$ cat config.mk
export PLATFORM = asap7
export DESIGN_NAME = wb_stage
export DESIGN_NICKNAME = d
export VERILOG_FILES = /design/src/rtl/wb_stage_pkg.sv /design/src/rtl/wb_stage_align.sv /design/src/rtl/wb_stage.sv
export SDC_FILE = /design/constraint.sdc
export NUM_CORES = 1
export LEC_CHECK = 0
export ABC_AREA = 1
export BUFFER_PORTS_ARGS = -buffer_cell BUFx2_ASAP7_75t_R
export CORE_ASPECT_RATIO = 1.2
export CORE_MARGIN = 1
export CORE_UTILIZATION = 45
export CORNER = TC
export CTS_BUF_LIST = BUFx8_ASAP7_75t_R
export CTS_CLUSTER_SIZE = 40
export DETAILED_ROUTE_END_ITERATION = 8
export PLACE_DENSITY_LB_ADDON = 0.3
export RECOVER_POWER = 25
export SLEW_MARGIN = 20
export SYNTH_ARGS = -nofsm -noshare
export SYNTH_HDL_FRONTEND = slang
export SYNTH_SLANG_ARGS = --single-unit
$ cat constraint.sdc
# times in ps, capacitances in fF
create_clock -name clk -period 410 [get_ports clk]
set_input_delay 20.5 -clock clk [delete_from_list [all_inputs] [get_ports clk]]
set_output_delay 20.5 -clock clk [all_outputs]
set_load 1 [all_outputs]
$ cat src/rtl/wb_stage_pkg.sv
// Shared constants and types for the writeback stage.
// Load funct3 encodings, x0 index and FSM state encoding.
package wb_stage_pkg;

  localparam logic [4:0] REG_X0 = 5'd0;

  localparam logic [2:0] F3_LB  = 3'd0;
  localparam logic [2:0] F3_LH  = 3'd1;
  localparam logic [2:0] F3_LW  = 3'd2;
  localparam logic [2:0] F3_LBU = 3'd4;
  localparam logic [2:0] F3_LHU = 3'd5;

  typedef enum logic {
    IDLE      = 1'b0,
    WAIT_RESP = 1'b1
  } wb_state_e;

endpackage

$ cat src/rtl/wb_stage_align.sv
// Load data lane select and extension.
// Also flags misaligned or illegal load encodings.
module load_align
  import wb_stage_pkg::*;
#(
  parameter int XLEN = 32
) (
  input  logic [2:0]      funct3,
  input  logic [1:0]      addr_lo,
  input  logic [XLEN-1:0] rdata,
  output logic [XLEN-1:0] data,
  output logic            exc
);

  logic [7:0]  b;
  logic [15:0] h;

  always_comb begin
    b    = rdata[{addr_lo, 3'b000} +: 8];
    h    = addr_lo[1] ? rdata[16 +: 16] : rdata[0 +: 16];
    data = '0;
    exc  = 1'b0;
    unique case (1'b1)
      funct3 == F3_LB:  data = {{(XLEN-8){b[7]}}, b};
      funct3 == F3_LBU: data = {{(XLEN-8){1'b0}}, b};
      funct3 == F3_LH: begin
        data = {{(XLEN-16){h[15]}}, h};
        exc  = addr_lo[0];
      end
      funct3 == F3_LHU: begin
        data = {{(XLEN-16){1'b0}}, h};
        exc  = addr_lo[0];
      end
      funct3 == F3_LW: begin
        data = rdata;
        exc  = |addr_lo;
      end
      default: exc = 1'b1;
    endcase
  end

endmodule

$ cat src/rtl/wb_stage.sv
// Writeback stage: retires mem-stage results, waits on loads,
// drives the regfile write port and counts retired instructions.
module wb_stage
  import wb_stage_pkg::*;
#(
  parameter int XLEN = 32
) (
  input  logic            clk,
  input  logic            reset,
  input  logic            mem_valid_i,
  output logic            mem_ready_o,
  input  logic            mem_rd_en_i,
  input  logic [4:0]      mem_rd_idx_i,
  input  logic [XLEN-1:0] mem_result_i,
  input  logic            mem_is_load_i,
  input  logic [2:0]      mem_funct3_i,
  input  logic [1:0]      mem_addr_lo_i,
  input  logic            dmem_rvalid_i,
  input  logic [XLEN-1:0] dmem_rdata_i,
  output logic            rd_en_o,
  output logic [4:0]      rd_idx_o,
  output logic [XLEN-1:0] rd_wdata_o,
  output logic            pend_valid_o,
  output logic [4:0]      pend_idx_o,
  output logic            retire_o,
  output logic            exc_o,
  output logic            resp_err_o,
  output logic [63:0]     instret_o
);

  wb_state_e state, state_nxt;

  logic            p_en;
  logic [4:0]      p_idx;
  logic [2:0]      p_f3;
  logic [1:0]      p_alo;
  logic [XLEN-1:0] la_data;
  logic            la_exc;
  logic            accept;
  logic            resp;

  assign mem_ready_o  = (state == IDLE);
  assign accept       = mem_valid_i & mem_ready_o;
  assign resp         = dmem_rvalid_i & (state == WAIT_RESP);
  assign pend_valid_o = (state == WAIT_RESP)
                      & p_en & (p_idx != REG_X0);
  assign pend_idx_o   = (state == WAIT_RESP) ? p_idx : REG_X0;

  load_align #(.XLEN(XLEN)) u_align (
    .funct3  (p_f3),
    .addr_lo (p_alo),
    .rdata   (dmem_rdata_i),
    .data    (la_data),
    .exc     (la_exc)
  );

  always_comb begin
    state_nxt = state;
    unique case (state)
      IDLE:      if (accept && mem_is_load_i) state_nxt = WAIT_RESP;
      WAIT_RESP: if (dmem_rvalid_i) state_nxt = IDLE;
      default:   state_nxt = IDLE;
    endcase
  end

  always_ff @(posedge clk) begin
    if (reset) state <= IDLE;
    else       state <= state_nxt;
  end

  always_ff @(posedge clk) begin
    if (reset) begin
      p_en  <= 1'b0;
      p_idx <= '0;
      p_f3  <= '0;
      p_alo <= '0;
    end else if (accept && mem_is_load_i) begin
      p_en  <= mem_rd_en_i;
      p_idx <= mem_rd_idx_i;
      p_f3  <= mem_funct3_i;
      p_alo <= mem_addr_lo_i;
    end
  end

  // Output slot: one-cycle pulses, cleared in every idle cycle.
  always_ff @(posedge clk) begin
    if (reset) begin
      rd_en_o    <= 1'b0;
      rd_idx_o   <= '0;
      rd_wdata_o <= '0;
      retire_o   <= 1'b0;
      exc_o      <= 1'b0;
    end else begin
      rd_en_o    <= 1'b0;
      rd_idx_o   <= '0;
      rd_wdata_o <= '0;
      retire_o   <= 1'b0;
      exc_o      <= 1'b0;
      if (accept && !mem_is_load_i) begin
        rd_en_o    <= mem_rd_en_i & (mem_rd_idx_i != REG_X0);
        rd_idx_o   <= mem_rd_idx_i;
        rd_wdata_o <= mem_result_i;
        retire_o   <= 1'b1;
      end else if (resp) begin
        if (la_exc) begin
          exc_o <= 1'b1;
        end else begin
          rd_en_o    <= p_en & (p_idx != REG_X0);
          rd_idx_o   <= p_idx;
          rd_wdata_o <= la_data;
          retire_o   <= 1'b1;
        end
      end
    end
  end

  always_ff @(posedge clk) begin
    if (reset) begin
      instret_o  <= '0;
      resp_err_o <= 1'b0;
    end else begin
      if (retire_o) instret_o <= instret_o + 64'd1;
      if (dmem_rvalid_i && state != WAIT_RESP) resp_err_o <= 1'b1;
    end
  end

endmodule

==> reports/qor.csv, run 1 <==
metric,value,unit
drtIter0Drc,140,
crit_path_end_kind,register,
hp-start,mem_rd_idx_i[3],
yosysSeqAreaShare,0.310,
r2r_cells,8,
clk_pin_slew_worst_paths,17,ps
synthCells,955,
portBuffers,191,
p_leak,117,nW
critPathMaxStageDelay,69,ps
r2r_slack,57,ps
drv_slew,0,
ant_nets,0,
fin_nets,1311,
cp_slowest_cell,DFFHQNx1,
grt_max_degree,72,
maxCapViolCount,0,
cts_max_path_buffers,2,
grt_use_total,0.106,
drt-pass1-iter-count,4,
synthTopCellsByCount,"INVx1 (152), NAND2x1 (135), NOR2x1 (128), DFFHQNx1 (117), AOI21x1 (64)",
pin_count,192,
synth_area,110,um2
path_class,register to register,
synth-seq-cells,117,
avgRoutedWirePerCell,1.97,um
ctsResizeCount,0,
start_util,0.456,
cts_setup_buffers,0,
first_global_vias,8440,
grt_pass1_wl,4190,um
grt_setup_unrepaired,no,
drive_gt1_frac,0.377,
place.gp.congestion,0.615,
p_clk_frac,0.397,
internal-power,0.565,mW
ys_async_sr_fraction,0,
synth_cell_types,34,
synth_area_leaders,"DFFHQNx1 (31%), NAND2x1 (11%), NOR2x1 (10%)",
power.total,0.779,mW
clock-root-buffer,BUFx8,
wl,2690,um
slew_headroom,0.214,
clock_latency,64,ps
grt_overflow,0,
viasPerCell,6.37,
stdcell_count,1370,
tightest_slew,252,ps
final_hold_viol_count,0,
cts_tree,built,
die_w,16.3,um
drc_errors,0,
switchingPower,0.215,mW
status,"finished, final reports clean",
yosys.area.top_type,DFFHQNx1,
dp_hpwl,2120,um
num_vias,8723,
clock.fmax,2.84,GHz
netlist.area_leader.share,0.310,
ys.flop_type,DFFHQNx1,
swShare,0.275,
p_seq_frac,0.454,
fin_crit,353,ps
skew,4.84,ps
fin_tns_setup,0,ps
timing.hold.ws,2.61,ps
hp-class,input port to register,
syn_to_final_growth,23.6,%
peakVddDrop,2.49,mV
fin_util,0.563,
setup_viol,0,
yosysWarnings,1,
cts_buffers,17,
htree_num_levels,4,
synth_most_common_cell,INVx1,
worst_setup_path_start_kind,register,
cp_cell_sequence,INVx1 > NAND2x2 > NOR2x2 > NAND2x2 > NOR2x2 > NAND2x2 > OA21x2 > NOR2x2,
num_rows,63,
synth_fp_nets,1035,
whs_path_depth,4,
cts_sinks,117,
avgSynthCellArea,0.115,um2
die_area,311,um2
hold_end,rd_idx_o[3],
rr_endpoint,instret_o[43],
die_h,19.1,um
crit_fanout,12,
combPwrFrac,0.149,
required,466,ps
power.density,5730,nW/um2
num_antenna_cells,0,
worstReg2RegStart,retire_o,
core_area,242,um2
arrival,409,ps
dp_cells,1242,
fin_crit_sh,0.860,
nFillCells,1336,
-- metrics by stage --
step,instance area (um2),worst slack (ps)
global route,136,43.3
finish,136,57.5
global placement,125,103
detailed placement,125,98.4
CTS,136,98.2
floorplan,110,137
-- logic make-up (layout without fill, tap and decap cells) --
group                  after synthesis  in the layout  share of synthesized area
AO/OA/AOI/OAI                      210            210                      0.213
flip-flops                         117            117                      0.310
AND/OR/NAND/NOR                    435            435                      0.382
buffers and inverters              193            482                     0.0946
-- worst max-delay path: cells and delay by family (launching register included) --
family | cells | cell delay (ps)
AND/OR/NAND/NOR | 6 | 175
flip-flops | 1 | 69
AO/OA/AOI/OAI | 1 | 32
buffers and inverters | 1 | 62
-- layout by cell type, fill, tap and decap left out, drive strengths merged, types with 15 or more instances in the layout --
cell type / synthesis / layout
AND2: 62 / 62
AND3: 38 / 38
AO21: 29 / 29
AO22: 15 / 15
AOI21: 64 / 64
BUF: 36 / 311
DFFHQN: 117 / 117
INV: 157 / 171
NAND2: 147 / 147
NAND3: 19 / 19
NOR2: 146 / 146
OA21: 37 / 37
OAI21: 59 / 59
-- sequential cells by signal (all words and copies together), names as in the netlist --
register	flops
exc_o	1
p_idx	5
p_f3	3
p_en	1
rd_wdata_o	32
state	1
resp_err_o	1
retire_o	1
instret_o	64
rd_en_o	1
rd_idx_o	5
p_alo	2
-- power groups by stage --
stage          registers [mW]  logic, mW  clock network, mW
6_report                0.354      0.116              0.310
5_1_grt                 0.354      0.122              0.323
4_1_cts                 0.354      0.115              0.312
3_5_place_dp            0.365      0.101                  0
3_3_place_gp            0.365      0.100                  0
2_1_floorplan           0.363     0.0782                  0
-- per-layer routing --
| layer | routed length [um] | share of wire | vias to the layer above | track usage |
|---|---|---|---|---|
| M5 | 100 | 0.037 | 0 | 0.0312 |
| M1 | - | - | 3554 | - |
| M6 | 0 | 0 | 0 | 0 |
| M2 | 932 | 0.35 | 4542 | 0.212 |
| M7 | 0 | 0 | - | 0 |
| M3 | 1390 | 0.52 | 501 | 0.229 |
| M4 | 271 | 0.10 | 126 | 0.0420 |
-- worst max path at each step --
stage,depth (start not counted),endpoint,slack [ps],startpoint
after global routing,8,instret_o[50],43,retire_o
after global placement,8,instret_o[50],103,retire_o
final,8,instret_o[43],57,retire_o
after floorplan,8,instret_o[25],137,instret_o[2]
after CTS,8,instret_o[43],98,retire_o
after detailed placement,8,instret_o[50],98,retire_o
-- final cells by class --
type	instances	area [um2]	share of cell area
clock buffers	18	3.15	0.0232
multi-input cells	645	65.5	0.482
repair buffers	293	21.6	0.159
inverters	157	6.95	0.0511
flip-flops and latches	117	34.1	0.251
well taps	126	3.67	0.0270
clock inverters	14	1.05	0.00772
-- what timing repair did --
action                     4_1_cts  5_1_grt
hold endpoints to repair        52        6
hold buffers                    90        6
setup endpoints to repair        0        0
No activity file was read; power rests on OpenSTA's default activity.
==> inputs of run 2 (changes only) <==
==> constraint.sdc (replaced) <==
# times in ps, capacitances in fF
create_clock -name clk -period 410 [get_ports clk]
set_input_delay 82 -clock clk [delete_from_list [all_inputs] [get_ports clk]]
set_output_delay 82 -clock clk [all_outputs]
set_load 1 [all_outputs]
==> run 2 against run 1 <==
Largest power group unchanged. Register-to-register slack improved by 34 ps. Clock power fell by 2%. Critical path type unchanged. Fmax rose by 11%. The run now ends with max-slew violations unresolved. Die area did not move. Largest cell class unchanged. Global-route usage fell by 0.40 points.
==> reports/qor.csv, run 2 (synthesized netlist as in run 1, its figures left out) <==
metric,value,unit
drtIter0Drc,105,
place.gp.congestion,0.615,
die_h,19.1,um
p_clk_frac,0.400,
num_antenna_cells,0,
slew_headroom,-0.138,
power.density,5890,nW/um2
register_area,34.1,um2
fin_tns_setup,0,ps
cts_tree,built,
ctsResizeCount,0,
nFillCells,1424,
required,456,ps
cts_sinks,117,
arrival,365,ps
clock-root-buffer,BUFx8,
num_rows,63,
skew,5.11,ps
first_global_vias,8125,
combPwrFrac,0.134,
clk_pin_slew_worst_paths,16,ps
fin_nets,1215,
drv_slew,72,
hp-class,input port to register,
reg.largest.list,"instret_o (64), rd_wdata_o (32)",
tightest_slew,364,ps
start_util,0.456,
grt_use_total,0.102,
switchingPower,0.200,mW
p_leak,110,nW
die_w,16.3,um
portBuffers,191,
avgRoutedWirePerCell,2.03,um
clock.fmax,3.14,GHz
drt-pass1-iter-count,3,
grt_pass1_wl,4010,um
grt_setup_unrepaired,no,
crit_fanout,12,
ant_nets,0,
multi_input_comb_area,65.5,um2
wl,2580,um
drc_errors,0,
dp_cells,1242,
die_area,311,um2
holdBufCountCts,0,
drive_gt1_frac,0.325,
post-place-ws,96.7,ps
viasPerCell,6.54,
cts_max_path_buffers,2,
peakVddDrop,2.68,mV
core_area,242,um2
cts_buffers,17,
worst_slack,91.4,ps
pin_count,192,
num_vias,8323,
setup_viol,0,
timing.hold.ws,42.6,ps
p_seq_frac,0.466,
maxCapViolCount,0,
largest_reg_flops,64,
grt_overflow,0,
grt_max_degree,72,
cts_setup_buffers,0,
swShare,0.264,
fin_crit,319,ps
violations,max-slew violations,
internal-power,0.559,mW
crit_path_end_kind,register,
syn_to_final_growth,17.1,%
htree_num_levels,4,
path_class,register to register,
worst_setup_path_start_kind,register,
layout_common_cells,"BUFx2 (192), INVx1 (152), NAND2x1 (135)",
regMostFlops,instret_o,
clock_latency,63,ps
final_common_cell,BUFx2,
stdcell_count,1272,
fin_crit_sh,0.777,
status,"complete, but fails checks",
dp_hpwl,2120,um
final_hold_viol_count,0,
[run 2: area by class of cell]
cell class / count / share of cell area
flip-flops and latches: 117 / 0.265
clock buffers: 19 / 0.0258
inverters: 157 / 0.0542
clock inverters: 11 / 0.00577
well taps: 126 / 0.0285
repair buffers: 197 / 0.112
multi-input cells: 645 / 0.508
[run 2: worst max-delay path: stages, from the launching register on]
cell and delay [ps]:
DFFHQNx1 75, INVx3 35, NAND2x2 31, NOR2x2 22
NAND2x2 30, NOR2x2 33, NAND2x2 31, OAI21x1 16
AOI21x1 21
[run 2: through the flow]
stage	cell area [um2]	utilization	power, mW
after floorplan	110	-	0.441
final	129	0.533	0.760
after global placement	125	0.517	0.465
after detailed placement	125	0.517	0.466
after CTS	129	0.534	0.762
after global routing	129	0.533	0.778
[run 2: power groups by stage]
stage          registers [mW]  clock network (mW)  logic [mW]
2_1_floorplan           0.363                   0      0.0782
3_3_place_gp            0.365                   0       0.100
3_5_place_dp            0.365                   0       0.101
4_1_cts                 0.354               0.306       0.101
5_1_grt                 0.354               0.316       0.107
6_report                0.354               0.304       0.102
[run 2: final timing paths]
kind	startpoint	to	slack [ps]	cells after the start
setup reg to reg	retire_o	instret_o[50]	91	8
setup / recovery	retire_o	instret_o[50]	91	8
hold reg to reg	instret_o[62]	instret_o[62]	55	1
hold / removal	mem_addr_lo_i[0]	p_alo[0]	43	2
[run 2: per-layer routing]
metal  routed length (um)  vias up  GRT usage
M7                      0        -          0
M6                      0        0          0
M5                    105        0     0.0310
M4                    261      114     0.0450
M3                   1320      435      0.221
M2                    895     4415      0.198
M1                      -     3359          -
==> inputs of run 3 (changes only) <==
Clock period 410 ps to 289 ps, I/O delays scaled along.
==> run 3 against run 2 <==
The flow now finishes without violations. Wire length is 1.6% higher. Cell area rose by 2.6%. Non-clock buffer count rose by 30. Global-route usage up 0.22 points. Cell count is 2.5% higher. Critical path type unchanged. Largest power group unchanged.
==> reports/qor.csv, run 3 (synthesized netlist as in run 1, its figures left out) <==
metric,value,unit
status,"finished, final reports clean",
required,334,ps
largest_reg_flops,64,
final_hold_viol_count,0,
fin_crit_sh,0.969,
hp-class,input port to register,
regMostFlops,instret_o,
place.gp.congestion,0.612,
portBuffers,191,
cts_max_path_buffers,2,
pin_count,192,
path_class,register to register,
holdBufCountCts,0,
grt_overflow,0,
timing.hold.ws,17.7,ps
num_vias,8396,
core_area,242,um2
fin_nets,1245,
die_h,19.1,um
drt-pass1-iter-count,4,
clock-root-buffer,BUFx8,
cp_num_buf_inv,1,
grt_max_degree,47,
tightest_slew,149,ps
drc_errors,0,
clk_pin_slew_worst_paths,16,ps
syn_to_final_growth,20.1,%
avgRoutedWirePerCell,2.01,um
critPathMaxStageDelay,66,ps
reg.largest.list,"instret_o (64), rd_wdata_o (32)",
rr_endpoint,rd_wdata_o[15],
drtIter0Drc,115,
grt_pass1_wl,4100,um
viasPerCell,6.44,
wl,2630,um
worst_setup_path_start_kind,register,
r2r_slack,9,ps
drv_slew,0,
top_layer,M5,
first_global_vias,8121,
path_depth,7,
cts_sinks,117,
fin_tns_setup,0,ps
cp_cell_sequence,NAND2x2 > OAI21x1 > OA21x2 > AND3x1 > BUFx10 > OAI21x1 > AOI21x1,
critical_path.top_delay_family,compound AO/OA/AOI/OAI gates,
worstSetupEndpoint,rd_wdata_o[15],
p_leak,117,nW
maxCapViolCount,0,
r2r_cells,7,
die_area,311,um2
clock.fmax,3.57,GHz
cp_common_cell,OAI21x1,
crit_path_end_kind,register,
layout_common_cells,"BUFx2 (192), INVx1 (152), NAND2x1 (135)",
htree_num_levels,4,
skew,5.57,ps
arrival,325,ps
stdcell_count,1304,
setup_viol,0,
cp_slowest_cell,DFFHQNx1,
startpoint,p_f3[2],
dp_hpwl,2160,um
ant_nets,0,
grt_use_total,0.104,
clock_latency,64,ps
dr_wl_m4,291,um
worstReg2RegStart,p_f3[2],
cts_tree,built,
fin_crit,280,ps
hp-start,mem_result_i[25],
start_util,0.456,
dp_cells,1270,
slew_headroom,0.535,
power.density,8400,nW/um2
die_w,16.3,um
grt_setup_unrepaired,no,
wl_m3,1330,um
num_antenna_cells,0,
cts_buffers,17,
peakVddDrop,3.62,mV
route.layer.m2.wl,902,um
crit_fanout,36,
drive_gt1_frac,0.343,
num_rows,63,
final_common_cell,BUFx2,
-- run 3: changes by cell type in the layout (fill, tap and decap cells not counted), sizes merged --
cell,previous run,this run
INV,168,169
BUF,216,247
-- run 3: how the worst min path moves through the flow --
stage	slack, ps	end	cells after the start
after floorplan	51	instret_o[62]	1
after global placement	55	instret_o[62]	1
after detailed placement	55	instret_o[62]	1
after CTS	14	rd_wdata_o[25]	3
after global routing	12	p_f3[2]	2
final	18	rd_wdata_o[25]	3
-- run 3: metal layers --
layer | vias up | GRT usage
M2 | 4385 | 0.206
M7 | - | 0
M6 | 0 | 0
M1 | 3421 | -
M3 | 483 | 0.223
M4 | 107 | 0.0473
M5 | 0 | 0.0299
-- run 3: final cells by class --
class	count	area (um2)
Sequential cell	117	34.1
Tap cell	126	3.67
Inverter	157	6.97
Timing Repair Buffer	227	17.5
Clock buffer	20	3.50
Clock inverter	12	0.962
Multi-Input combinational cell	645	65.5
Fill cell	1441	109
-- run 3: metrics by stage --
| stage | setup WS, ps | util | area (um2) | total power, mW |
|---|---|---|---|---|
| global placement | 14.2 | 0.528 | 128 | 0.664 |
| global route | 0.720 | 0.547 | 132 | 1.14 |
| CTS | 9.55 | 0.547 | 132 | 1.12 |
| finish | 8.99 | 0.547 | 132 | 1.11 |
| floorplan | 16.4 | - | 110 | 0.626 |
| detailed placement | 9.14 | 0.528 | 128 | 0.665 |
-- run 3: worst min-delay path, delay by kind of cell --
kind	cells	cell delay (ps)
buffers and inverters	1	15
AOI/OAI and AO/OA	1	10
and+or+nand+nor	1	12
-- run 3: repair_timing --
action / 4_1_cts / 5_1_grt
setup buffers: 0 / 2
endpoints found under the setup margin: 0 / 22
gates resized for setup: 0 / 2
-- run 3: report_power, final --
part | switching, mW | total (mW) | internal, mW
Clock | 0.210 | 0.460 | 0.250
Combinational | 0.0824 | 0.150 | 0.0672
Sequential | 0.00585 | 0.500 | 0.494
